### config.mk
export PLATFORM = asap7
export DESIGN_NAME = response_framer
export DESIGN_NICKNAME = d
export VERILOG_FILES = /design/src/rtl/response_pkg.sv /design/src/rtl/sync_fifo.sv /design/src/rtl/response_framer.sv
export SDC_FILE = /design/constraint.sdc
export NUM_CORES = 1
export LEC_CHECK = 0
export BUFFER_PORTS_ARGS = -buffer_cell BUFx2_ASAP7_75t_R
export CAP_MARGIN = 20
export CORE_MARGIN = 1.2
export CORE_UTILIZATION = 52
export CORNER = TC
export CTS_CLUSTER_SIZE = 24
export DETAILED_ROUTE_END_ITERATION = 7
export GPL_TIMING_DRIVEN = 0
export PLACE_DENSITY = 0.71
export SYNTH_ARGS = -nofsm -noshare
export SYNTH_HDL_FRONTEND = slang
export SYNTH_SLANG_ARGS = --single-unit
### constraint.sdc
# times in ps, capacitances in fF
create_clock -name clock -period 470 [get_ports clock]
set_clock_uncertainty 10 [all_clocks]
set_input_delay 94 -clock clock [delete_from_list [all_inputs] [get_ports clock]]
set_output_delay 94 -clock clock [all_outputs]
set_load 5 [all_outputs]
### src/rtl/response_pkg.sv
// Shared constants and FSM encoding for the response framer and its FIFO.
package response_pkg;

  localparam int BYTE_W = 8;
  localparam logic [7:0] IDLE_BYTE = 8'h00;

  typedef enum logic [1:0] {
    IDLE      = 2'd0,
    SEND_CODE = 2'd1,
    SEND_DATA = 2'd2,
    SEND_CSUM = 2'd3
  } state_e;

endpackage

### src/rtl/sync_fifo.sv
// Single-clock FIFO; a write while full is ignored and a read while empty is ignored.
module sync_fifo #(
  parameter int WIDTH = 24,
  parameter int DEPTH = 4
) (
  input  logic                     clk,
  input  logic                     rst_n,
  input  logic                     wr_en,
  input  logic [WIDTH-1:0]         wr_data,
  input  logic                     rd_en,
  output logic [WIDTH-1:0]         rd_data,
  output logic                     full,
  output logic                     empty,
  output logic [$clog2(DEPTH):0]   count
);

  localparam int AW = $clog2(DEPTH);
  localparam int CW = AW + 1;

  logic [WIDTH-1:0] mem_q [DEPTH];
  logic [AW-1:0]    wr_ptr_q;
  logic [AW-1:0]    rd_ptr_q;
  logic [CW-1:0]    count_q;
  logic             do_wr_s;
  logic             do_rd_s;

  // full/empty come from the pre-edge count, so a pop never makes room for a same-edge push
  assign full    = (count_q == CW'(DEPTH));
  assign empty   = (count_q == {CW{1'b0}});
  assign count   = count_q;
  assign rd_data = mem_q[rd_ptr_q];
  assign do_wr_s = wr_en & ~full;
  assign do_rd_s = rd_en & ~empty;

  always_ff @(posedge clk or negedge rst_n) begin
    if (!rst_n) begin
      wr_ptr_q <= {AW{1'b0}};
      rd_ptr_q <= {AW{1'b0}};
      count_q  <= {CW{1'b0}};
      for (int i = 0; i < DEPTH; i++) mem_q[i] <= {WIDTH{1'b0}};
    end else begin
      if (do_wr_s) begin
        mem_q[wr_ptr_q] <= wr_data;
        wr_ptr_q        <= wr_ptr_q + AW'(1);
      end
      if (do_rd_s) rd_ptr_q <= rd_ptr_q + AW'(1);
      case ({do_wr_s, do_rd_s})
        2'b10:   count_q <= count_q + CW'(1);
        2'b01:   count_q <= count_q - CW'(1);
        default: count_q <= count_q;
      endcase
    end
  end

endmodule

### src/rtl/response_framer.sv
// Queues {code, payload} responses and streams them byte-wise to UART_TX with
// valid/ready handshaking and an optional trailing XOR checksum byte.
module response_framer
  import response_pkg::*;
#(
  parameter int DATA_BYTES  = 2,
  parameter int FIFO_DEPTH  = 4,
  parameter int CHECKSUM_EN = 0
) (
  input  logic                    clock,
  input  logic                    reset_n,
  input  logic                    enable,
  input  logic [7:0]              response_code,
  input  logic [8*DATA_BYTES-1:0] response_data,
  input  logic                    tx_ready,
  output logic                    has_response,
  output logic [7:0]              response,
  output logic                    full,
  output logic                    overflow
);

  localparam int DW    = BYTE_W * DATA_BYTES;
  localparam int FW    = BYTE_W + DW;
  localparam int IDX_W = 2;
  localparam int CNT_W = $clog2(FIFO_DEPTH) + 1;

  state_e              state_q, state_d;
  logic [IDX_W-1:0]    idx_q, idx_d;
  logic [DW-1:0]       shift_q, shift_d;
  logic [BYTE_W-1:0]   csum_q, csum_d;
  logic [BYTE_W-1:0]   resp_q, resp_d;
  logic                has_q, has_d;
  logic                overflow_q, overflow_d;

  logic [FW-1:0]       head_s;
  logic                fifo_full_s, fifo_empty_s;
  logic [CNT_W-1:0]    fifo_count_s;
  logic                accept_s, last_s, eof_s, pop_s;
  logic [BYTE_W-1:0]   next_byte_s;

  sync_fifo #(.WIDTH(FW), .DEPTH(FIFO_DEPTH)) u_fifo (
    .clk     (clock),
    .rst_n   (reset_n),
    .wr_en   (enable),
    .wr_data ({response_code, response_data}),
    .rd_en   (pop_s),
    .rd_data (head_s),
    .full    (fifo_full_s),
    .empty   (fifo_empty_s),
    .count   (fifo_count_s)
  );

  assign accept_s    = has_q & tx_ready;
  assign last_s      = (idx_q == IDX_W'(DATA_BYTES - 1));
  assign eof_s       = accept_s & (((state_q == SEND_DATA) & last_s & (CHECKSUM_EN == 0))
                                   | (state_q == SEND_CSUM));
  assign pop_s       = ~fifo_empty_s & ((state_q == IDLE) | eof_s);
  assign next_byte_s = shift_q[DW-1 -: BYTE_W];

  assign has_response = has_q;
  assign response     = resp_q;
  assign full         = (fifo_count_s == CNT_W'(FIFO_DEPTH));
  assign overflow     = overflow_q;

  always_ff @(posedge clock or negedge reset_n) begin
    if (!reset_n) begin
      state_q    <= IDLE;
      idx_q      <= {IDX_W{1'b0}};
      shift_q    <= {DW{1'b0}};
      csum_q     <= 8'h00;
      resp_q     <= IDLE_BYTE;
      has_q      <= 1'b0;
      overflow_q <= 1'b0;
    end else begin
      state_q    <= state_d;
      idx_q      <= idx_d;
      shift_q    <= shift_d;
      csum_q     <= csum_d;
      resp_q     <= resp_d;
      has_q      <= has_d;
      overflow_q <= overflow_d;
    end
  end

  always_comb begin
    state_d = state_q;
    case (state_q)
      IDLE:      if (!fifo_empty_s) state_d = SEND_CODE; else state_d = IDLE;
      SEND_CODE: if (accept_s) state_d = SEND_DATA; else state_d = SEND_CODE;
      SEND_DATA: begin
        if (accept_s && last_s) begin
          if (CHECKSUM_EN != 0)  state_d = SEND_CSUM;
          else if (fifo_empty_s) state_d = IDLE;
          else                   state_d = SEND_CODE;
        end else begin
          state_d = SEND_DATA;
        end
      end
      SEND_CSUM: begin
        if (!accept_s)         state_d = SEND_CSUM;
        else if (fifo_empty_s) state_d = IDLE;
        else                   state_d = SEND_CODE;
      end
      default:   state_d = IDLE;
    endcase
  end

  // The checksum register restarts from the code at each pop, so it already
  // covers every byte presented once the last payload byte goes out.
  always_comb begin
    idx_d      = idx_q;
    shift_d    = shift_q;
    csum_d     = csum_q;
    resp_d     = resp_q;
    has_d      = has_q;
    overflow_d = overflow_q | (enable & fifo_full_s);
    if (pop_s) begin
      resp_d  = head_s[FW-1 -: BYTE_W];
      has_d   = 1'b1;
      shift_d = head_s[DW-1:0];
      csum_d  = head_s[FW-1 -: BYTE_W];
      idx_d   = {IDX_W{1'b0}};
    end else if (eof_s) begin
      resp_d = IDLE_BYTE;
      has_d  = 1'b0;
      csum_d = 8'h00;
      idx_d  = {IDX_W{1'b0}};
    end else if (accept_s) begin
      case (state_q)
        SEND_CODE: begin
          resp_d  = next_byte_s;
          shift_d = shift_q << BYTE_W;
          csum_d  = csum_q ^ next_byte_s;
          idx_d   = {IDX_W{1'b0}};
        end
        SEND_DATA: begin
          if (!last_s) begin
            resp_d  = next_byte_s;
            shift_d = shift_q << BYTE_W;
            csum_d  = csum_q ^ next_byte_s;
            idx_d   = idx_q + IDX_W'(1);
          end else begin
            resp_d = csum_q;
          end
        end
        default: resp_d = resp_q;
      endcase
    end else begin
      resp_d = resp_q;
    end
  end

endmodule

==> results of run 1 <==
## registers in the layout (all words and copies together), names as in the netlist
| register | count |
|---|---|
| u_fifo.mem_q | 96 |
| shift_q | 16 |
| csum_q | 8 |
| response | 8 |
| u_fifo.count | 3 |
| idx_q | 2 |
| state_q | 2 |
| u_fifo.rd_ptr_q | 2 |
| u_fifo.wr_ptr_q | 2 |
| has_response | 1 |
| overflow | 1 |
## power by group through the flow
stage / Clock, W / Combinational [W] / Sequential (W)
finish: 0.000352 / 0.00115 / 0.000735
floorplan: 0 / 0.000974 / 0.000726
detailed placement: 0 / 0.00113 / 0.000742
CTS: 0.000354 / 0.00114 / 0.000735
global placement: 0 / 0.00112 / 0.000741
global route: 0.000365 / 0.00119 / 0.000745
## synthesized netlist by cell type (2+ instances only)
master,instances,share of area (%)
AO32x1,8,0.88
AND5x1,8,0.88
AND4x1,7,0.68
BUFx6f,3,0.41
OA211x2,33,3.6
OAI21x1,10,1.1
XOR2x2,2,0.30
AO21x1,131,11
AND2x2,37,3.1
AND3x1,17,1.4
DFFASRHQNx1,141,51
AO22x2,8,1.1
XNOR2x2,6,0.91
NAND2x1,46,3.8
BUFx3,7,0.58
BUFx2,39,2.7
AOI21x1,9,0.99
OR3x1,7,0.58
OA21x2,39,3.8
NOR2x1,57,4.7
AO221x1,8,1.1
OR2x2,7,0.58
INVx1,79,3.3
OAI22x1,8,1.1
OR4x1,2,0.19
## area by class of cell
type	instances	share of cell area [%]
Buffer	50	3.231
Timing Repair Buffer	40	2.961
Inverter	80	2.843
Multi-Input combinational cell	455	36.08
Tie cell	141	4.969
Tap cell	104	2.444
Sequential cell	141	43.07
Clock buffer	22	3.513
Clock inverter	10	0.8929
## stage by stage
stage | std cells | worst slack (ps) | total power [W] | utilization (%)
final | 1043 | 115.4 | 0.002234 | 62.24
after global routing | 1043 | 105.3 | 0.002302 | 62.24
after CTS | 1043 | 115.2 | 0.002227 | 62.24
after detailed placement | 1011 | 125.1 | 0.001876 | 59.50
after global placement | 1009 | 114.4 | 0.001857 | 59.05
after floorplan | 867 | 165.8 | 0.001700 | -
## worst max-delay path by stage
| stage | start | end | slack, ps | cells past startpoint |
|---|---|---|---|---|
| 2_1_floorplan | idx_q[1]$_DFFE_PN0P_ | shift_q[10]$_DFFE_PN0P_ | 166 | 8 |
| 3_3_place_gp | reset_n | u_fifo.mem_q[59]$_DFFE_PN0P_ | 114 | 1 |
| 3_5_place_dp | idx_q[1]$_DFFE_PN0P_ | shift_q[9]$_DFFE_PN0P_ | 125 | 8 |
| 4_1_cts | u_fifo.count[0]$_DFFE_PN0P_ | full | 115 | 3 |
| 5_1_grt | u_fifo.count[0]$_DFFE_PN0P_ | full | 105 | 3 |
| 6_report | u_fifo.count[0]$_DFFE_PN0P_ | full | 115 | 3 |
## per-layer routing
layer | wire, um | vias up | GRT usage [%]
M1 | - | 2726 | -
M2 | 803 | 4159 | 23.32
M3 | 1185 | 529 | 21.10
M4 | 268 | 63 | 2.696
M5 | 60 | 0 | 2.463
M6 | 0 | 0 | 0
M7 | 0 | - | 0
## critical path: stages (launching register included)
cell	delay, ps
DFFASRHQNx1	74
NAND2x1	38
NOR2x1	19
BUFx2	32
## kinds of logic (layout without fill, tap and decap cells)
| family | count (synthesis) | count (layout) | synth area share (%) |
|---|---|---|---|
| AO/OA/AOI/OAI | 255 | 255 | 24.72 |
| AND/OR/NAND/NOR | 192 | 192 | 16.38 |
| flip-flops | 141 | 141 | 50.52 |
| buffers and inverters | 130 | 202 | 7.124 |
| XOR/XNOR | 8 | 8 | 1.213 |
| other | 1 | 141 | 0.04134 |
==> metrics.txt, run 1 <==
status finished, final reports clean; area occupied by multi-input gates 44.78 um^2; sequential share of power 32.9%; Reg2Reg Depth 8; quantity of I/O buffers inserted on ports 38; total negative slack 0 ps; Comb pwr share 51.3%; Layout Nets 954; Clock Latency Late Sink 86 ps; Critical Path RT 366 ps; r2r endpoint shift_q[10]$_DFFE_PN0P_; WP data arrival 251 ps; Mapped Avg Cell Area 0.1455 um^2; Worst Hold Class in2async; drt total wl 2319 um; RSZ-0062 raised after global routing false; H-tree depth 4; GRT Total Usage 10.16%; Yosys reg bits 141; via count 7477; fin crit period 354.6 ps; post-route clock period utilization 75.44%; # setup viols final 0; Startpoint Class flip-flop; Num CTS Buffers 17; Starting Density 53.06%; Cell Rows 52; global-route wire length before repair 3613 um; dpl hpwl 1638 um; first drt pass iteration count 4; largest net degree at the start of global routing 59; share of cells above drive strength 1 27.48%; clk slew on worst S/H paths 16 ps; P_leak 79.97 nW; CP Class reg2out; Max Fclk 2.820 GHz; CTS root buf BUFx4; Ant. Diodes 0; Synthesis Warnings 1; Net Sw Power 0.0008554 W; die height 16.66 um; Cell variety after synth 33; Area after DPL 118.6 um^2; post-CTS sizing 0; max-cap violations 0; Max Buffers Root-to-Sink 2; drt via density 7.169; most frequent cells in the layout DFFASRHQNx1, TIEHIx1, AO21x1, INVx1, BUFx2; clock network power share 15.8%; flop-to-flop setup slack 119 ps; async set or reset register ratio after synthesis 100.0%; register area share after synthesis 50.52%; Area Growth Syn to Fin 17.29%; hold slack 8.134 ps; Internal 0.001378 W; FF/Latch Area 53.45 um^2; Final Hold Viols 0; RR Startpoint idx_q[1]$_DFFE_PN0P_; vias in the first global route 6928; CTS tree built; ys flop type DFFASRHQNx1; Die Area 277.7 um^2; number of routed nets with antenna violations 0; GPL Wtd Cong 0.5992; die width 16.66 um; top-level I/O count 39; fill cell count 1043; number of remaining DRC errors 0; total core area 199.4 um^2; grt ovf 0; post-CTS setup repair buffer count 0; routed len/inst 2.223 um; Synth Cell Area 105.8 um^2; Gate Count Post-Synth 727; VDD IR max 0.004967 V; Worst-Margin Slew 104.4 ps; Post-CTS Hold Fix Bufs 0; Finished Cell Area 124.1 um^2; Power Density 18000 nW/um^2; Clock Sinks 141; Initial DRC Count 208; relative slew slack 67.38%; Switching Share 38.29%; CP endpoint kind primary output; CP max FO 4; max-slew violations 0
Note: power is estimated with default switching activity, not from simulation.
==> run 2: changes to the inputs <==
- clock period: 470 -> 340 ps (I/O delays scaled with it)
==> run 2 against run 1 <==
Compared with the run above:
- total power increased by 39%
- register-to-register slack worse by 110 ps
- clock power rose by 38%
- wire length up 1.1%
- core utilization rose by 1.3 points
- combinational power rose by 40%
- design area grew 2.0%
- via count is 2.5% higher
- clock-buffer cell count unchanged
- non-clock buffer count rose by 33
- sequential power rose by 37%
- cell count rose by 3.2%
- critical endpoint is now shift_q[10]$_DFFE_PN0P_
==> metrics.txt, run 2 (same netlist as run 1, synthesis figures left out) <==
top-level I/O count 39 (unchanged); Finished Cell Area 126.6 um^2 (+2.0%); final core occ 63.49% (+1.3 points); largest reg by FF count u_fifo.mem_q; Power Density 24540 nW/um^2 (+36%); Startpoint Class flip-flop; RR Startpoint u_fifo.count[0]$_DFFE_PN0P_; P_leak 82.53 nW (+3.2%); CP endpoint kind flip-flop; relative slew slack 65.85% (-1.5 points); Worst Hold Class in2reg; number of routed nets with antenna violations 0 (unchanged); Worst Path Buf+Inv 2 (+1); global-route wire length before repair 3629 um (+0.44%); Area after DPL 118.6 um^2 (unchanged); hold wc startpoint tx_ready; crit-path leading delay family compound AO/OA/AOI/OAI gates; number of remaining DRC errors 0 (unchanged); GRT Total Usage 10.20% (+0.037 points); flop-to-flop setup slack 4 ps (-115 ps); dpl hpwl 1638 um (unchanged); Ant. Diodes 0 (unchanged); Initial DRC Count 240 (+15%); clk slew on worst S/H paths 16 ps (about the same); Reg2Reg Depth 7 (-1); # setup viols final 0 (unchanged); Num CTS Buffers 17 (unchanged); fill cell count 1040 (-0.29%); Layout Nets 987 (+3.5%); CP max FO 10 (+6); largest net degree at the start of global routing 59 (unchanged); vias in the first global route 7035 (+1.5%); cell mode on critical path BUFx3; max reg flops 96 (unchanged); Hold EP state_q[0]$_DFF_PN0_; grt ovf 0 (unchanged); Critical Path RT 395 ps (+29 ps); Top Registers u_fifo.mem_q x96, shift_q x16; CTS root buf BUFx4; Area Growth Syn to Fin 19.65%; Max Fclk 2.977 GHz; WP data arrival 391 ps (+140 ps); CP Cell Sequence AND3x1 > AO21x1 > NOR3x1 > BUFx3 > BUFx3 > OA211x2 > AOI21x1; Clock Latency Late Sink 86 ps (about the same); CTS tree built; hold slack 4.558 ps (-3.577 ps); RSZ-0062 raised after global routing false; slowest stage delay, CP 71 ps (-3 ps); most frequent cells in the layout DFFASRHQNx1, TIEHIx1, AO21x1, BUFx2, INVx1; drt total wl 2344 um (+1.1%); routed len/inst 2.178 um (-2.0%); Final Hold Viols 0 (unchanged); post-CTS sizing 0 (unchanged); CP Class reg2reg; H-tree depth 4 (unchanged); total core area 199.4 um^2 (unchanged); status finished, final reports clean; drt via density 7.121 (-0.67%); quantity of I/O buffers inserted on ports 38 (unchanged); via count 7662 (+2.5%); die height 16.66 um (unchanged); fin crit period 336.0 ps; max-cap violations 0 (unchanged); Worst-Margin Slew 109.3 ps (+4.882 ps); share of cells above drive strength 1 29.94% (+2.5 points); Hold Path Depth 3; Max Buffers Root-to-Sink 2 (unchanged); Starting Density 53.06% (unchanged); r2r endpoint shift_q[10]$_DFFE_PN0P_; Cell Rows 52 (unchanged); Die Area 277.7 um^2 (unchanged); GPL Wtd Cong 0.5992 (unchanged); die width 16.66 um (unchanged); max-slew violations 0 (unchanged); Worst path slowest cell DFFASRHQNx1; first drt pass iteration count 4 (unchanged); Clock Sinks 141 (unchanged); post-route clock period utilization 98.81%; VDD IR max 0.006937 V (+40%)
-- run 2: metrics by stage --
step | setup TNS (ps) | setup WS, ps | std cells | power, W
after global routing | 0 | 0.4965 | 1076 | 0.003201
after detailed placement | -18.70 | -4.922 | 1011 | 0.002593
after floorplan | 0 | 35.80 | 867 | 0.002350
after global placement | -2.435 | -0.7933 | 1009 | 0.002567
after CTS | 0 | 4.658 | 1067 | 0.003083
final | 0 | 4.043 | 1076 | 0.003106
-- run 2: final cells by class --
class | count | area, um^2 | area share [%]
clock buffer | 22 | 4.359 | 3.444
multi-input combinational | 455 | 44.78 | 35.37
tap | 104 | 3.033 | 2.395
inverter | 80 | 3.528 | 2.787
buffer | 50 | 4.010 | 3.167
sequential | 141 | 53.45 | 42.22
clock inverter | 10 | 1.108 | 0.8753
tie | 141 | 6.167 | 4.872
timing repair buffer | 73 | 6.167 | 4.872
-- run 2: timing repair --
action / 4_1_cts / 5_1_grt
hold buffers: 23 / 4
endpoints found under the hold margin: 85 / 8
setup buffers: 1 / 5
endpoints found under the setup margin: 6 / 5
-- run 2: worst max path at each step --
stage,startpoint,endpoint,cells after the start
floorplan,idx_q[1]$_DFFE_PN0P_,shift_q[10]$_DFFE_PN0P_,8
global placement,idx_q[1]$_DFFE_PN0P_,shift_q[11]$_DFFE_PN0P_,8
detailed placement,idx_q[1]$_DFFE_PN0P_,shift_q[9]$_DFFE_PN0P_,8
CTS,u_fifo.count[2]$_DFFE_PN0P_,shift_q[9]$_DFFE_PN0P_,7
global route,u_fifo.count[1]$_DFFE_PN0P_,shift_q[9]$_DFFE_PN0P_,7
finish,u_fifo.count[0]$_DFFE_PN0P_,shift_q[10]$_DFFE_PN0P_,7
-- run 2: report_power, final --
part           switching, W  internal, W  leakage (nW)
Sequential         0.000163     0.000850          24.8
Combinational      0.000815     0.000792          50.2
Clock              0.000208     0.000279          7.56
-- run 2: worst min-delay path, stage by stage --
cell and delay (ps):
BUFx2 15, AND2x2 22, OAI21x1 9
-- run 2: per-layer routing --
metal | wire length (um) | track usage [%]
M4 | 264 | 2.556
M3 | 1199 | 21.12
M6 | 0 | 0
M7 | 0 | 0
M2 | 814 | 23.60
M5 | 65 | 2.492
==> run 3: changes to the inputs <==
- PLACE_DENSITY: 0.71 -> 0.68
==> run 3 against run 2 <==
Compared with the run above:
- non-clock buffer count shrank 3
- global-route usage increased by 0.30 points
- design area fell by 0.44%
- largest power group unchanged
- combinational power barely moved
==> metrics.txt, run 3 (same netlist as run 1, synthesis figures left out) <==
WP data arrival 382 ps (-9 ps); Area Growth Syn to Fin 19.13%; P_leak 81.73 nW (-0.97%); status finished, final reports clean; max reg flops 96 (unchanged); CP Cell Sequence NAND2x1 > OA21x2 > AND3x1 > BUFx3 > BUFx2 > OA21x2; Die Area 277.7 um^2 (unchanged); via count 7707 (+0.59%); Worst Hold Class in2reg; clock network power share 15.0% (-0.7 points); Final Hold Viols 0 (unchanged); max-slew violations 0 (unchanged); final core occ 63.21% (-0.28 points); Internal 0.001892 W (-1.5%); die height 16.66 um (unchanged); Initial DRC Count 179 (-25%); GPL Wtd Cong 0.5936 (-0.93%); drt total wl 2381 um (+1.6%); hold wc startpoint response_code[7]; routed len/inst 2.219 um (+1.9%); Hold EP u_fifo.mem_q[71]$_DFFE_PN0P_; Worst path slowest cell DFFASRHQNx1; vias in the first global route 7184 (+2.1%); Clock Latency Late Sink 86 ps (about the same); r2r endpoint u_fifo.mem_q[89]$_DFFE_PN0P_; die width 16.66 um (unchanged); Power Density 24410 nW/um^2 (-0.53%); largest reg by FF count u_fifo.mem_q; area occupied by multi-input gates 44.79 um^2 (about the same); GRT Total Usage 10.50% (+0.30 points); share of cells above drive strength 1 29.82% (-0.11 points); Net Sw Power 0.001185 W (-0.14%); total core area 199.4 um^2 (unchanged); fill cell count 1062 (+2.1%); Area after DPL 118.6 um^2 (unchanged); Critical Path RT 395 ps (about the same); Max Fclk 3.062 GHz (+2.9%); most frequent cells in the layout DFFASRHQNx1, TIEHIx1, AO21x1, BUFx2, INVx1; Ant. Diodes 0 (unchanged); H-tree depth 4 (unchanged); Max Buffers Root-to-Sink 2 (unchanged); Hold Path Depth 2 (-1); number of remaining DRC errors 0 (unchanged); CP max FO 10 (unchanged); largest net degree at the start of global routing 53 (-10%); FF/Latch Area 53.45 um^2 (unchanged); Finished Cell Area 126.0 um^2 (-0.44%); quantity of I/O buffers inserted on ports 38 (unchanged); # setup viols final 0 (unchanged); total negative slack 0 ps (unchanged); first drt pass iteration count 4 (unchanged); Top Registers u_fifo.mem_q x96, shift_q x16; Worst-Margin Slew 110.7 ps (+1.446 ps); slowest stage delay, CP 72 ps (about the same); post-route clock period utilization 96.07% (-2.7 points); Clock Sinks 141 (unchanged); fin crit period 326.6 ps (-9.336 ps); clk slew on worst S/H paths 15 ps (about the same); CTS root buf BUFx4; VDD IR max 0.006464 V (-6.8%); dpl hpwl 1669 um (+1.9%); CTS tree built; grt ovf 0 (unchanged); CP Class reg2reg; Comb pwr share 52.0% (+0.3 points); number of routed nets with antenna violations 0 (unchanged); Layout Nets 984 (-0.30%); Startpoint Class flip-flop; Worst Path Buf+Inv 2 (unchanged); max-cap violations 0 (unchanged); Cell Rows 52 (unchanged); top-level I/O count 39 (unchanged); RSZ-0062 raised after global routing false; crit-path leading delay family buffers and inverters; Num CTS Buffers 17 (unchanged); Switching Share 38.51% (+0.32 points); flop-to-flop setup slack 13 ps (+9 ps); relative slew slack 65.40% (-0.45 points); global-route wire length before repair 3726 um (+2.7%); drt via density 7.183 (+0.87%); cell mode on critical path OA21x2; Starting Density 53.06% (unchanged); sequential share of power 33.0% (+0.4 points); RR Startpoint u_fifo.count[0]$_DFFE_PN0P_; Reg2Reg Depth 6 (-1); CP endpoint kind flip-flop
## run 3: worst max path at each step
| stage | start | end | slack, ps | depth (start not counted) |
|---|---|---|---|---|
| final | u_fifo.count[0]$_DFFE_PN0P_ | u_fifo.mem_q[89]$_DFFE_PN0P_ | 13 | 6 |
| after global routing | u_fifo.count[0]$_DFFE_PN0P_ | u_fifo.mem_q[89]$_DFFE_PN0P_ | 5 | 6 |
| after CTS | u_fifo.count[2]$_DFFE_PN0P_ | shift_q[9]$_DFFE_PN0P_ | 5 | 7 |
| after detailed placement | idx_q[1]$_DFFE_PN0P_ | shift_q[9]$_DFFE_PN0P_ | -6 | 8 |
| after global placement | idx_q[1]$_DFFE_PN0P_ | shift_q[11]$_DFFE_PN0P_ | -0.3 | 8 |
| after floorplan | idx_q[1]$_DFFE_PN0P_ | shift_q[10]$_DFFE_PN0P_ | 36 | 8 |
## run 3: routing by layer
metal / GRT usage, % / routed length, um / share of wire, % / up-vias
M4: 2.375 / 280 / 12 / 73
M7: 0 / 0 / 0 / -
M1: - / - / - / 2786
M6: 0 / 0 / 0 / 0
M2: 24.31 / 821 / 34 / 4258
M5: 2.275 / 55 / 2.3 / 2
M3: 22.15 / 1224 / 51 / 588
## run 3: area by class of cell
class                   instances  area share [%]
plain buffers                  50           3.181
well taps                     104           2.406
clock inverters                11          0.9601
flip-flops and latches        141           42.41
repair buffers                 70           4.708
inverters                      80           2.799
tie cells                     141           4.893
clock buffers                  21           3.112
multi-input cells             455           35.54
## run 3: power by group through the flow
stage / clock network (W) / registers [W] / logic, W
after global placement: 0 / 0.00102 / 0.00155
after floorplan: 0 / 0.00100 / 0.00135
final: 0.000460 / 0.00102 / 0.00160
after global routing: 0.000479 / 0.00103 / 0.00167
after CTS: 0.000464 / 0.00102 / 0.00158
after detailed placement: 0 / 0.00103 / 0.00157
## run 3: timing repair
| item | CTS | global route |
|---|---|---|
| hold buffers | 23 | 2 |
| resized for setup | 0 | 1 |
| setup endpoints to repair | 6 | 6 |
| endpoints found under the hold margin | 100 | 2 |
| setup buffers | 1 | 4 |
## run 3: metrics by stage
step                      total power, W  hold slack, ps  std cells  setup slack, ps
after detailed placement        0.002597           46.72       1011           -6.460
final                           0.003076           3.481       1073            13.38
after floorplan                 0.002350           36.84        867            35.80
after CTS                       0.003062          0.7658       1067            4.787
after global routing            0.003180          0.3882       1073            5.050
after global placement          0.002569           46.31       1009          -0.3196
